===== src/rtl/sram_data_controller_pkg.sv =====
// Shared types and helpers for the SRAM-backed memory controllers.
// Used by the data controller now and by the instruction fetch controller later.
package mem_ctrl_pkg;

  typedef enum logic [1:0] {
    IDLE,
    LO,
    HI,
    DONE
  } state_t;

  localparam logic [31:0] DEFAULT_DATA_BASE = 32'd1024;
  localparam int HALF_W = 16;

  // Byte address to 32-bit word index, wrapping modulo 2^32 below the base.
  function automatic logic [31:0] word_index(input logic [31:0] address,
                                             input logic [31:0] base);
    return (address - base) >> 2;
  endfunction

endpackage


===== src/rtl/sram_data_controller_if.sv =====
// MEM-stage request bus between the pipeline (master) and the SRAM data controller (slave).
interface sram_data_controller_if;

  logic        rd_en;
  logic        wr_en;
  logic [31:0] address;
  logic [31:0] wdata;
  logic [31:0] rdata;
  logic        ready;

  modport master (
    output rd_en, wr_en, address, wdata,
    input  rdata, ready
  );

  modport slave (
    input  rd_en, wr_en, address, wdata,
    output rdata, ready
  );

endinterface


===== src/rtl/sram_data_controller_wait_counter.sv =====
// Wait-state counter for halfword SRAM cycles.
// Flags the cycle on which the count reaches WAIT_CYCLES.
module mem_wait_counter #(
  parameter int unsigned WAIT_CYCLES = 3
) (
  input  logic clk,
  input  logic rst_n,
  input  logic clear,
  input  logic enable,
  output logic terminal
);

  localparam logic [3:0] TERM = 4'(WAIT_CYCLES);

  logic [3:0] count;

  always_ff @(posedge clk or negedge rst_n) begin
    if (!rst_n) begin
      count <= '0;
    end else if (clear) begin
      count <= '0;
    end else if (enable) begin
      count <= count + 4'd1;
    end
  end

  assign terminal = (count == TERM);

endmodule


===== src/rtl/sram_data_controller.sv =====
// Splits 32-bit MEM-stage loads/stores into two wait-stated 16-bit SRAM cycles.
// Optional SRAM_ADDR_CHECK_EN adds addr_err and rejects unaligned or below-base addresses.
module sram_data_controller
  import mem_ctrl_pkg::*;
#(
  parameter logic [31:0] DATA_BASE   = DEFAULT_DATA_BASE,
  parameter int          SRAM_ADDR_W = 18,
  parameter int unsigned WAIT_CYCLES = 3
) (
  input  logic                   clk,
  input  logic                   rst_n,
  sram_data_controller_if.slave  bus,
  output logic [SRAM_ADDR_W-1:0] sram_addr,
  output logic [HALF_W-1:0]      sram_dout,
  input  logic [HALF_W-1:0]      sram_din,
  output logic                   sram_we_n
`ifdef SRAM_ADDR_CHECK_EN
  ,
  output logic                   addr_err
`endif
);

  localparam int IDX_W = SRAM_ADDR_W - 1;

  state_t            state;
  logic              is_write;
  logic              hi_setup;
  logic [IDX_W-1:0]  idx_q;
  logic [31:0]       wdata_q;
  logic [31:0]       rdata_q;
  logic [IDX_W-1:0]  idx_now;
  logic              request;
  logic              reject;
  logic              cnt_clear;
  logic              cnt_enable;
  logic              cnt_done;

  assign request = bus.rd_en | bus.wr_en;
  assign idx_now = IDX_W'(word_index(bus.address, DATA_BASE));

`ifdef SRAM_ADDR_CHECK_EN
  assign reject = (bus.address < DATA_BASE) || (bus.address[1:0] != 2'b00);
`else
  assign reject = 1'b0;
`endif

  // The write setup cycle at the start of HI must not consume a wait state.
  assign cnt_clear  = (state == IDLE) || (((state == LO) || (state == HI)) && cnt_done);
  assign cnt_enable = (state == LO) || ((state == HI) && !hi_setup);

  mem_wait_counter #(
    .WAIT_CYCLES (WAIT_CYCLES)
  ) u_wait (
    .clk      (clk),
    .rst_n    (rst_n),
    .clear    (cnt_clear),
    .enable   (cnt_enable),
    .terminal (cnt_done)
  );

  always_ff @(posedge clk or negedge rst_n) begin
    if (!rst_n) begin
      state     <= IDLE;
      is_write  <= 1'b0;
      hi_setup  <= 1'b0;
      idx_q     <= '0;
      wdata_q   <= '0;
      rdata_q   <= '0;
      sram_addr <= '0;
      sram_dout <= '0;
      sram_we_n <= 1'b1;
`ifdef SRAM_ADDR_CHECK_EN
      addr_err  <= 1'b0;
`endif
    end else begin
      case (state)
        IDLE: begin
          if (request && reject) begin
            state <= DONE;
`ifdef SRAM_ADDR_CHECK_EN
            addr_err <= 1'b1;
`endif
          end else if (request) begin
            is_write  <= bus.wr_en;
            idx_q     <= idx_now;
            wdata_q   <= bus.wdata;
            sram_addr <= {idx_now, 1'b0};
            sram_dout <= bus.wdata[15:0];
            sram_we_n <= ~bus.wr_en;
            state     <= LO;
          end
        end
        LO: begin
          if (cnt_done) begin
            if (!is_write) begin
              rdata_q[15:0] <= sram_din;
            end
            sram_addr <= {idx_q, 1'b1};
            sram_dout <= wdata_q[31:16];
            sram_we_n <= 1'b1;
            hi_setup  <= is_write;
            state     <= HI;
          end
        end
        HI: begin
          // A write holds we_n high for one cycle so the new address settles first.
          if (hi_setup) begin
            hi_setup  <= 1'b0;
            sram_we_n <= 1'b0;
          end else if (cnt_done) begin
            if (!is_write) begin
              rdata_q[31:16] <= sram_din;
            end
            sram_we_n <= 1'b1;
            state     <= DONE;
          end
        end
        DONE: begin
`ifdef SRAM_ADDR_CHECK_EN
          addr_err <= 1'b0;
`endif
          state <= IDLE;
        end
        default: state <= IDLE;
      endcase
    end
  end

  assign bus.rdata = rdata_q;
  assign bus.ready = (state == IDLE) ? ~request : (state == DONE);

endmodule


===== src/flat_wrapper.sv =====
// flat-port wrapper written by rule: the top's interface ports become plain ports
module sram_data_controller_flat import mem_ctrl_pkg::*;
#(
  parameter logic [31:0] DATA_BASE   = DEFAULT_DATA_BASE,
  parameter int          SRAM_ADDR_W = 18,
  parameter int unsigned WAIT_CYCLES = 3
)
  (clk, rst_n, sram_addr, sram_dout, sram_din, sram_we_n, bus_rd_en, bus_wr_en, bus_address, bus_wdata, bus_rdata, bus_ready);
  sram_data_controller_if bus_i ();
  input  logic clk;
  input  logic rst_n;
  output logic [SRAM_ADDR_W-1:0] sram_addr;
  output logic [HALF_W-1:0] sram_dout;
  input  logic [HALF_W-1:0] sram_din;
  output logic sram_we_n;
  input wire logic [$bits(bus_i.rd_en)-1:0] bus_rd_en;
  input wire logic [$bits(bus_i.wr_en)-1:0] bus_wr_en;
  input wire logic [$bits(bus_i.address)-1:0] bus_address;
  input wire logic [$bits(bus_i.wdata)-1:0] bus_wdata;
  output wire logic [$bits(bus_i.rdata)-1:0] bus_rdata;
  output wire logic [$bits(bus_i.ready)-1:0] bus_ready;
  assign bus_i.rd_en = bus_rd_en;
  assign bus_i.wr_en = bus_wr_en;
  assign bus_i.address = bus_address;
  assign bus_i.wdata = bus_wdata;
  assign bus_rdata = bus_i.rdata;
  assign bus_ready = bus_i.ready;
  sram_data_controller #(.DATA_BASE(DATA_BASE), .SRAM_ADDR_W(SRAM_ADDR_W), .WAIT_CYCLES(WAIT_CYCLES)) u_core (.clk(clk), .rst_n(rst_n), .bus(bus_i), .sram_addr(sram_addr), .sram_dout(sram_dout), .sram_din(sram_din), .sram_we_n(sram_we_n));
endmodule

===== config.mk =====
export PLATFORM = ihp-sg13g2
export DESIGN_NAME = sram_data_controller_flat
export DESIGN_NICKNAME = d
export VERILOG_FILES = /design/src/rtl/sram_data_controller_pkg.sv /design/src/rtl/sram_data_controller_if.sv /design/src/rtl/sram_data_controller_wait_counter.sv /design/src/rtl/sram_data_controller.sv /design/src/flat_wrapper.sv
export SDC_FILE = /design/constraint.sdc
export NUM_CORES = 1
export LEC_CHECK = 0
export BUFFER_PORTS_ARGS = -buffer_cell sg13g2_buf_2
export CAP_MARGIN = 20
export CORE_ASPECT_RATIO = 0.9
export CORE_MARGIN = 18
export CORE_UTILIZATION = 58
export CTS_BUF_LIST = sg13g2_buf_4 sg13g2_buf_8
export CTS_CLUSTER_SIZE = 5
export DETAILED_ROUTE_END_ITERATION = 6
export HOLD_SLACK_MARGIN = 0.08
export PLACE_DENSITY = 0.9
export SETUP_SLACK_MARGIN = 0.1
export SLEW_MARGIN = 25
export SYNTH_ARGS = -nofsm -noshare
export SYNTH_HDL_FRONTEND = slang
export SYNTH_SLANG_ARGS = --single-unit

===== constraint.sdc =====
create_clock -name clk -period 2.5 [get_ports clk]
set_clock_uncertainty 0.15 [all_clocks]
set_input_delay 0.125 -clock clk [delete_from_list [all_inputs] [get_ports clk]]
set_output_delay 0.125 -clock clk [all_outputs]
set_load 0.01 [all_outputs]

* Yosys cells after proc, flatten, opt, wreduce, memory -nomap -nowiden *
Cells that the tools add are included.

cells by class
  bitwise logic cells = 5
  $mul = 0
  shifts and indexed selects = 0
  muxes and demuxes = 20
  magnitude comparators = 0
  equality and inequality tests = 8
  add/sub/neg operators = 2
  divide/modulo/power cells = 0
  reductions and logical operators = 18

operators with widths
  cell                      number
  $mux W18                  2
  $pmux W18 S2              1
  $mux W16                  2
  $pmux W16 S2              1
  $sub A19 B11 Y19 const B  1
  $mux W2                   4
  $mux W4                   2
  $pmux W2 S4               1
  $reduce_and A4 Y1         2
  $ne A2 B1 Y1 const B      3
  $reduce_and A2 Y1         3
  $reduce_and A3 Y1         2
  $reduce_bool A2 Y1        3
  $mux W1                   5
  $add A4 B1 Y4 const B     1
  $eq A2 B2 Y1 const B      2
  $eq A4 B2 Y1 const B      1
  $not A1 Y1                4
  $logic_or A1 B1 Y1        3
  $pmux W1 S3               1
  $reduce_bool A3 Y1        1
  $eq A2 B1 Y1 const B      1
  $logic_and A1 B1 Y1       2
  $logic_not A2 Y1          1
  other kinds (4)           4

storage, ports and cells
  register bits after elaboration = 124
  latch bits = 0
  memory bits (read-only) = 0
  bits in writable memories = 0
  memories = 0
  output and inout bits = 68
  logic and storage cells = 64

* Longest topological paths before layout *
Gate-level depths: netlist of run 1.

  depth after elaboration = 5
  gate-level depth with buffers = 8

* Modules after synthesis *
Synthesis of run 1 repeated with hierarchy kept, for this count alone.

unflattened totals
  cell total of the unflattened synthesis = 345
  area, all modules = 8,582.0 µm²

by module, submodules not included
  module                area each (µm²)  instances  sequential area each (µm²)  cells each
  sram_data_controller  8,255.4          1          5,094.8                     328
  mem_wait_counter      326.6            1          196.0                       17

* Least setup slack after synthesis of run 1 *
OpenSTA, ideal clock, no wires.

  kind = reg-to-reg
  from = reg u_core.u_wait.count[1]
  to = reg u_core.sram_dout[10]
  period minus slack after synthesis = 1,404 ps
  slack = 1,096 ps
  data required time = 2,227 ps
  cell stages (with the launch flop) = 8
  library setup time = 123 ps
  arrival time = 1,131 ps
  cells stage by stage = dfrbpq_1 > buf_8 > nand3b_1 > nor3_1 > or2_1 > buf_8 > buf_8 > mux2_2

on the way
  word-level cells in the longest chain between the ends = 3

ends and longest elaborated chain
  item                         line                                     source
  from (decl)                  sram_data_controller_wait_counter.sv:15  logic [3:0] count;
  from (signal assigned)       sram_data_controller_wait_counter.sv:23  count <= count + 4'd1;
  $eq A4 B2 Y1                 sram_data_controller_wait_counter.sv:27  assign terminal = (count == TERM);
  $ne A2 B1 Y1 (no line)       --
  $reduce_and A3 Y1 (no line)  --
  to (signal assigned)         sram_data_controller.sv:88               sram_dout <= bus.wdata[15:0];
  to (signal assigned)         sram_data_controller.sv:99               sram_dout <= wdata_q[31:16];
  to (decl)                    sram_data_controller.sv:14               output logic [HALF_W-1:0] sram_dout,

No other way between the ends.
A chain may end at the register's enable or synchronous reset.

* Final worst setup path of run 1 *
  from = reg u_core.state[0]
  to = reg u_core.sram_dout[12]

on the way
  word-level cells in the longest chain between the ends = 3
  elaborated cells on any way between the ends = 7
  those cells by class = 3 x eq/ne; 1 x mux; 3 x reduce/logical

ends and longest elaborated chain
  item                                                          line                        source
  from (decl)                                                   sram_data_controller.sv:25  state_t state;
  from (signal assigned)                                        sram_data_controller.sv:63  state <= IDLE;
  from (signal assigned)                                        sram_data_controller.sv:79  state <= DONE;
  from (signal assigned)                                        sram_data_controller.sv:90  state <= LO;
  $eq A2 B1 Y1 or $logic_not A2 Y1 (tied branches)              sram_data_controller.sv:76  case (state)
  $ne A2 B1 Y1 (no line) or $reduce_bool A2 Y1 (tied branches)  --
  $reduce_and A3 Y1 (no line)                                   --

Several ways; a longest one is shown, not always the timed one.

==> results.md, run 1 <==
* Worst min-delay path class: flip-flop to flip-flop
* Mapped Cells at 356
* Die width at 166.0 um
* Crit path arrival time at 2.20 ns
* Ranking of synthesized cells by area: dfrbpq_1 60%, mux2_1 22%, mux2_2 2.5%, nor3_1 1.4%, nor2_1 1.4%
* Clock network latency to the later pin of the worst-skew pair at between 0.3 and 0.4 ns
* Crit-path cells: buf_2, nand2b_1, nor3_1, buf_1, or2_1, buf_1, buf_1, mux2_2
* Flop pwr share at a little over half
* Final Critical Period at ~2.1 ns
* First-pass DRT Iterations at 5
* Pwr dens at 594.5 nW/um^2
* P_leak at 0.3110 uW
* Fillers at ~460
* Metal2 WL at approximately 11,000 um
* Gpl congestion at between 0.5 and 0.6
* Status: complete, but fails checks
* Worst Tran Pin Value at 0.4040 ns
* Tot GR Track Use at 10.49%
* Mapped Area at 8818 um^2
* Crit end category: flip-flop
* Commonest non-fill, non-tap cell in the layout: buf_2
* RSZ-0062 raised after global routing: false
* First-pass GRT wire length at 30,130 um
* Area share of the largest cell type after synthesis at about three fifths
* Routed WL per cell at 32.14 um
* Failing checks: max-fanout violations
* Fin crit share at a little under nine tenths
* Post-Syn Area per Cell at between 20 and 25 um^2
* ANT nets after route at 0
* TritonCTS Buffers at 17
* CTS tree: done
* Post-synth cell types at 29
* Final Max Tran Viols at 0
* Max VDD drop at ~7000 uV
* Sequential share of the synthesized area at 60.00%
* Sink Count at between 100 and 150
* Row cnt at 30
* Setup CP Type: flip-flop to flip-flop
* Root buf cell: buf_4
* Largest net degree at the start of global routing at 17
* Worst path max stage delay at around 0.27 ns
* Delay-heaviest family, CP: buffers and inverters
* Well-Tap Cells at 0
* Synthesized flop and latch total at 108
* Multi-input gate area at between 3000 and 4000 um^2
* Finished Cell Area at ~12,000 um^2
* Initial Utilization at about three fifths
* Relative slew slack at 83.89%
* Worst-path fanout max at 8
* P_sw at 1682 uW
* Seq. cell area at approximately 5300 um^2
* IO Pins at roughly 150
* P&R area growth vs syn at 32.47%
* Yosys top cell by area: dfrbpq_1
* Most frequent cells in the layout: 140 x buf_2, 108 x dfrbpq_1, 106 x mux2_1
* Hpwl dp at roughly 13,000 um
* Min Hold Slack at 0.1633 ns
* Hold Fails Final Rpt at 0
* Crit-path slowest cell: dfrbpq_1
* IO buf count at 136
* Total detailed-routing wirelength at 19,640 um
* Cell Area, Placed at around 10,000 um^2
* Drt via density at approximately 6.2
* Number of diodes at 0
* Final setup vio count at 0
* Final net count at 693
* DIE AREA at 25,390 um^2
* Wire length on Metal4 at around 390 um
* Placed Instances at approximately 520
* Routed wl Metal3 at just under 8000 um
* Switching Share at around 24%
* Layout Cells excl Fill at 611
* GR Overflow Total at 0
* Clock buffer depth at 2
* Startpoint types: flip-flop
* Syn nets at 440
* Max Clk Rate at roughly 470 MHz
* Core ar. at around 15,000 um^2
* Via count at roughly 3,800
* Fraction of layout instances using a drive strength above 1 at between 20% and 30%
* Internal power at 5262 uW
* Die Y at approximately 150 um
* Clock power share at approximately an eighth
* Crit-path most repeated cell: buf_1
* Max-fanout violation count at 1
* Initial DRC Count at around 250
* Synth Warn # at 1
* Remaining DRCs at 0
* Max_cap viols at 0
* Vias in the first global route at around 4,000
* Initial antenna violation count at 0
* Comb pwr share at 32.9%
* Worst Path Buf+Inv at 4
* Final setup TNS at 0 ns
* Clock-pin slew on the worst setup and hold paths at around 0.040 ns
* Worst EP required at approximately 2.6 ns
* H-tree depth at 4
state kept, by name (all words and copies together), names as in the netlist:
register / flops
u_core.sram_dout: 16
u_core.bus.rdata: 32
u_core.sram_we_n: 1
u_core.u_wait.count: 4
u_core.is_write: 1
u_core.hi_setup: 1
u_core.wdata_q: 16
u_core.sram_addr: 18
u_core.idx_q: 17
u_core.state: 2
per-stage QoR:
stage	worst slack (ns)	total power, uW	util (%)
2_1_floorplan	1.096	5257	-
5_1_grt	0.2483	7259	79.48
6_report	0.3674	6944	79.48
3_3_place_gp	0.4606	5784	68.33
4_1_cts	0.4063	6906	79.48
3_5_place_dp	0.4202	5906	68.33
synth_stat cells (all sizes together):
| library cell | instances |
|---|---|
| mux2 | 117 |
| dfrbpq | 108 |
| buf | 22 |
| nor2 | 17 |
| nor3 | 15 |
| a21oi | 12 |
| o21ai | 10 |
| nand2 | 8 |
| xor2 | 6 |
| a21o | 5 |
| inv | 5 |
| nor2b | 5 |
| a221oi | 4 |
| or2 | 4 |
| nand2b | 3 |
| nand4 | 3 |
| a22oi | 2 |
| nand3 | 2 |
| nand3b | 2 |
| or3 | 2 |
| xnor2 | 2 |
| and2 | 1 |
| nor4 | 1 |
metal layers:
layer	share of wire [%]	up-vias	GRT usage, %
Metal1	-	1865	-
Metal2	59	1834	28.94
Metal3	39	88	14.76
Metal4	2.0	6	0.1080
Metal5	0.17	-	0
kinds of logic after synthesis:
| family | after synthesis | synth area share (%) |
|---|---|---|
| muxes | 117 | 24.30 |
| DFF | 108 | 60.00 |
| xor gates and xnor gates | 8 | 1.317 |
| AOI/OAI and AO/OA | 33 | 3.888 |
| and+or+nand+nor | 63 | 6.296 |
| buffers and inverters | 27 | 4.198 |
final timing paths:
path,start,cells after the start,slack [ns],endpoint
min reg2reg,u_core.idx_q[15],2,0.16,u_core.idx_q[15]
max in group asynchronous,rst_n,5,1.20,u_core.idx_q[0]
max,u_core.state[0],8,0.37,u_core.sram_dout[12]
min,u_core.idx_q[15],2,0.16,u_core.idx_q[15]
max reg2reg,u_core.state[0],8,0.37,u_core.sram_dout[12]
min in group asynchronous,rst_n,2,0.27,u_core.sram_addr[14]
worst min-delay path, delay by kind of cell, from the launching register on:
kind,cells,cell delay [ns]
AND/OR/NAND/NOR,1,0.06
AO/OA/AOI/OAI,1,0.04
flip-flops,1,0.18
layout make-up:
class / count / share of cell area [%]
clock inverters: 4 / 0.1864
flip-flops and latches: 108 / 45.29
multi-input cells: 221 / 27.03
repair buffers: 256 / 23.90
inverters: 5 / 0.2330
clock buffers: 17 / 3.355
power groups by stage:
stage               logic (uW)  clock network, uW  registers, uW
finish                    2280                900           3760
global route              2460                980           3820
CTS                       2250                908           3750
detailed placement        2140                  0           3760
global placement          2060                  0           3730
floorplan                 1490                  0           3770
repair_timing:
| action | in CTS | in global routing |
|---|---|---|
| hold buffers | 75 | 0 |
| setup buffers | 0 | 0 |
| resized for setup | 0 | 0 |
| endpoints found under the hold margin | 112 | 0 |
Note: power is estimated with default switching activity, not from simulation.
==> inputs of run 2 (changes only) <==
--- a/config.mk
+++ b/config.mk
@@ -5,11 +5,12 @@
 export SDC_FILE = /design/constraint.sdc
 export NUM_CORES = 1
 export LEC_CHECK = 0
+export ABC_AREA = 1
 export BUFFER_PORTS_ARGS = -buffer_cell sg13g2_buf_2
 export CAP_MARGIN = 20
 export CORE_ASPECT_RATIO = 0.9
 export CORE_MARGIN = 18
-export CORE_UTILIZATION = 58
+export CORE_UTILIZATION = 57
 export CTS_BUF_LIST = sg13g2_buf_4 sg13g2_buf_8
 export CTS_CLUSTER_SIZE = 5
 export DETAILED_ROUTE_END_ITERATION = 6
==> run 2 against run 1 <==
  * Utilization is 0.59 points lower
  * Worst hold slack worse by 0.022 ns
  * The run still ends with max-fanout violations unresolved
  * Largest cell class unchanged
  * Power is 4.2% lower
  * Combinational power is 10% lower
  * Sequential share of layout area is 0.68 points higher
  * Synthesized cell count is 31% higher
  * Clock power hardly changed
  * Register-to-register slack better by 0.30 ns
  * Maximum frequency is 4.0% lower
==> results.md, run 2 <==
* Max Clk Rate at 450.4 MHz (was 468.9 MHz)
* CTS tree: done (unchanged)
* Root buf cell: buf_4 (unchanged)
* Final setup TNS at 0 ns (unchanged)
* Final Max Tran Viols at 0 (unchanged)
* Crit path from: bus_address[10] (was u_core.state[0])
* Drt via density at 6.057 (was 6.208)
* Max VDD drop at 4085 uV (was 6992 uV)
* Yosys top cell by area: dfrbpq_1 (unchanged)
* Post-Syn Area per Cell at 18.29 um^2 (was 24.77 um^2)
* Status: complete, but fails checks (unchanged)
* Xor/xnor share of the synthesized area at 0.8516% (was 1.317%)
* Max-fanout violation count at 1 (unchanged)
* ANT nets after route at 0 (unchanged)
* Worst Hold Path EP: u_core.idx_q[2] (was u_core.idx_q[15])
* Clock buffer depth at 2 (unchanged)
* P&R area growth vs syn at 35.04% (was 32.47%)
* Pwr dens at 577.8 nW/um^2 (was 594.5 nW/um^2)
* Well-Tap Cells at 0 (unchanged)
* Post-synthesis compound-gate area fraction at 11.39% (was 3.888%)
* Largest family of logic cells by synthesized area: simple AND/OR/NAND/NOR gates (was multiplexers)
* Commonest non-fill, non-tap cell in the layout: buf_2 (unchanged)
* Initial DRC Count at 435 (was 253)
* Final setup vio count at 0 (unchanged)
* Initial Utilization at 58.42% (was 60.00%)
* Max reg flops at 32 (unchanged)
* Resized Gates After CTS at 0 (unchanged)
* Seq. cell area at 5291 um^2 (unchanged)
* Ranking of synthesized cells by area: dfrbpq_1 62%, mux2_1 7.7%, o21ai_1 6.5%, nand2_1 6.2%, a21oi_1 4.4% (was dfrbpq_1 60%, mux2_1 22%, mux2_2 2.5%, nor3_1 1.4%, nor2_1 1.4%)
* Worst EP required at 2.55 ns (was 2.57 ns)
* Mapped Cells at 466 (was 356)
* Remaining DRCs at 0 (unchanged)
* IO Pins at 152 (unchanged)
* Tot GR Track Use at 11.00% (was 10.49%)
* Via count at 4,367 (was 3,793)
* Min Hold Slack at 0.1411 ns (was 0.1633 ns)
* Row cnt at 30 (unchanged)
* Crit path arrival time at 2.27 ns (was 2.20 ns)
* First-pass DRT Iterations at 5 (unchanged)
* Number of diodes at 0 (unchanged)
* Simple-gate portion of the synthesized area at 12.26% (was 6.296%)
* Hold path cells at 2 (unchanged)
* Fillers at 545 (was 461)
* Post-CTS setup buffer count at 0 (unchanged)
* GR Overflow Total at 0 (unchanged)
* Routed WL per cell at 27.89 um (was 32.14 um)
* Clock-pin slew on the worst setup and hold paths at 0.04 ns (about the same)
* Crit-path most repeated cell: dlygate4sd3_1 (was buf_1)
* Gpl congestion at 0.5103 (was 0.5455)
* Hpwl dp at 13,410 um (was 13,320 um)
* Total detailed-routing wirelength at 20,110 um (was 19,640 um)
* Delay-heaviest family, CP: buffers and inverters (unchanged)
* Die Y at 152 um (was 153.0 um)
* TritonCTS Buffers at 17 (unchanged)
* Sequential share of the synthesized area at 62.08% (was 60.00%)
* Initial antenna violation count at 0 (unchanged)
* HP Start: u_core.idx_q[2] (was u_core.idx_q[15])
* Die width at 164.9 um (was 166.0 um)
* Most common cell in the netlist: dfrbpq_1 (unchanged)
* Crit-path slowest cell: dlygate4sd3_1 (was dfrbpq_1)
* Synthesized flop and latch total at 108 (unchanged)
* Mapped Area at 8522 um^2 (was 8818 um^2)
* Clock network latency to the later pin of the worst-skew pair at 0.34 ns (about the same)
* Largest net degree at the start of global routing at 17 (unchanged)
* Cts hold-fix bufs at 73 (was 75)
* P_leak at 0.2976 uW (was 0.3110 uW)
* Area share of the largest cell type after synthesis at 62.08% (was 60.00%)
* Most frequent cells after synthesis: 108 x dfrbpq_1, 73 x nand2_1, 61 x o21ai_1 (was 108 x dfrbpq_1, 106 x mux2_1, 17 x nor2_1)
* Sink Count at 108 (unchanged)
* Worst Path Buf+Inv at 4 (unchanged)
* Top_reg_cell synth: dfrbpq_1 (unchanged)
* Crit end category: flip-flop (unchanged)
* Setup CP Type: input pin to flip-flop (was flip-flop to flip-flop)
* Fin crit share at 88.82% (was 85.31%)
* Final Critical Period at 2.220 ns (was 2.133 ns)
* Worst R2R Path Depth at 8 (unchanged)
* DIE AREA at 25,060 um^2 (was 25,390 um^2)
* Relative slew slack at 85.15% (was 83.89%)
* Worst-path fanout max at 4 (was 8)
* Worst min-delay path class: flip-flop to flip-flop (unchanged)
* Fraction of layout instances using a drive strength above 1 at 22.19% (was 27.66%)
* Max_cap viols at 0 (unchanged)
* Most frequent cells in the layout: 136 x buf_2, 108 x dfrbpq_1, 73 x nand2_1, 73 x dlygate4sd3_1, 61 x o21ai_1 (was 140 x buf_2, 108 x dfrbpq_1, 106 x mux2_1)
* Hold Fails Final Rpt at 0 (unchanged)
* Mux contribution to synthesized area at 7.665% (was 24.30%)
* Multi-input gate area at 2742 um^2 (was 3157 um^2)
* Post-synth cell types at 23 (was 29)
* Vias in the first global route at 4,299 (was 3,964)
* R2R Path End: u_core.sram_dout[11] (was u_core.sram_dout[12])
* RSZ-0062 raised after global routing: false (unchanged)
* H-tree depth at 4 (unchanged)
* Syn nets at 550 (was 440)
* Synth Warn # at 1 (unchanged)
* Startpoint types: input pin (was flip-flop)
* Core ar. at 14,590 um^2 (was 14,700 um^2)
* Worst path max stage delay at 0.37 ns (was 0.27 ns)
* First-pass GRT wire length at 31,410 um (was 30,130 um)
* Crit-path cells: dlygate4sd3_1, buf_2, nor2_1, nand4_1, nor3_2, nand2_1, nand2_1, dlygate4sd3_1, and2_1, dlygate4sd3_1, a21oi_1 (was buf_2, nand2b_1, nor3_1, buf_1, or2_1, buf_1, buf_1, mux2_2)
* Worst Tran Pin Value at 0.3725 ns (was 0.4040 ns)
* IO buf count at 136 (unchanged)
* Failing checks: max-fanout violations (unchanged)
* Final net count at 803 (was 693)
* Reg2reg setup slack at 0.67 ns (was 0.37 ns)
* Worst reg2reg path startpoint: u_core.state[1] (was u_core.state[0])
-- run 2: changes by cell type after synthesis, moves of 6 or more --
cell / previous run / this run
o21ai_1: 10 / 61
xor2_1: 6 / 0
a21oi_1: 12 / 41
inv_1: 5 / 49
nor3_1: 14 / 4
buf_1: 7 / 13
mux2_2: 11 / 0
nand2_1: 8 / 73
mux2_1: 106 / 36
nor2_1: 17 / 44
-- run 2: worst min-delay path, cell delays in order, from the launching register on --
cell and delay [ns]:
dfrbpq_1 0.17, inv_1 0.04, a21oi_1 0.05
-- run 2: per-stage QoR --
step	util (%)	instances	area [um^2]	total power, uW	worst slack, ns
floorplan	-	466	8522	4796	1.233
global placement	67.89	627	9903	5468	0.8692
detailed placement	67.89	627	9903	5590	0.7501
CTS	78.89	721	11510	6567	0.3453
global route	78.89	721	11510	7015	0.1430
finish	78.89	721	11510	6650	0.2795
-- run 2: final cells by class --
cell class	instances	share of cell area, %
Sequential cell	108	45.97
Clock buffer	17	3.405
Clock inverter	4	0.1892
Timing Repair Buffer	258	24.17
Multi-Input combinational cell	283	23.82
Inverter	51	2.444
-- run 2: cell families after synthesis --
kind of cell              Yosys count
buffers and inverters              75
muxes                              36
and+or+nand+nor                   136
xor gates and xnor gates            5
DFF                               108
AOI/OAI and AO/OA                 106
-- run 2: worst max path at each step --
stage / depth (start not counted) / slack [ns] / endpoint
2_1_floorplan: 8 / 1.23 / u_core.bus.rdata[10]
3_3_place_gp: 10 / 0.87 / u_core.sram_dout[15]
3_5_place_dp: 10 / 0.75 / u_core.sram_dout[2]
4_1_cts: 11 / 0.35 / u_core.idx_q[16]
5_1_grt: 11 / 0.14 / u_core.idx_q[16]
6_report: 11 / 0.28 / u_core.idx_q[16]
-- run 2: per-layer routing --
metal / routed length [um] / vias to the layer above / global-route usage (%)
Metal5: 0 / - / 0
Metal1: - / 2117 / -
Metal4: 1237 / 0 / 0.4928
Metal2: 11800 / 2056 / 31.61
Metal3: 7075 / 194 / 13.69
-- run 2: where the power goes --
part,internal (uW),switching [uW]
Sequential,3440,259
Clock,488,410
Combinational,870,1180
Total,4800,1850
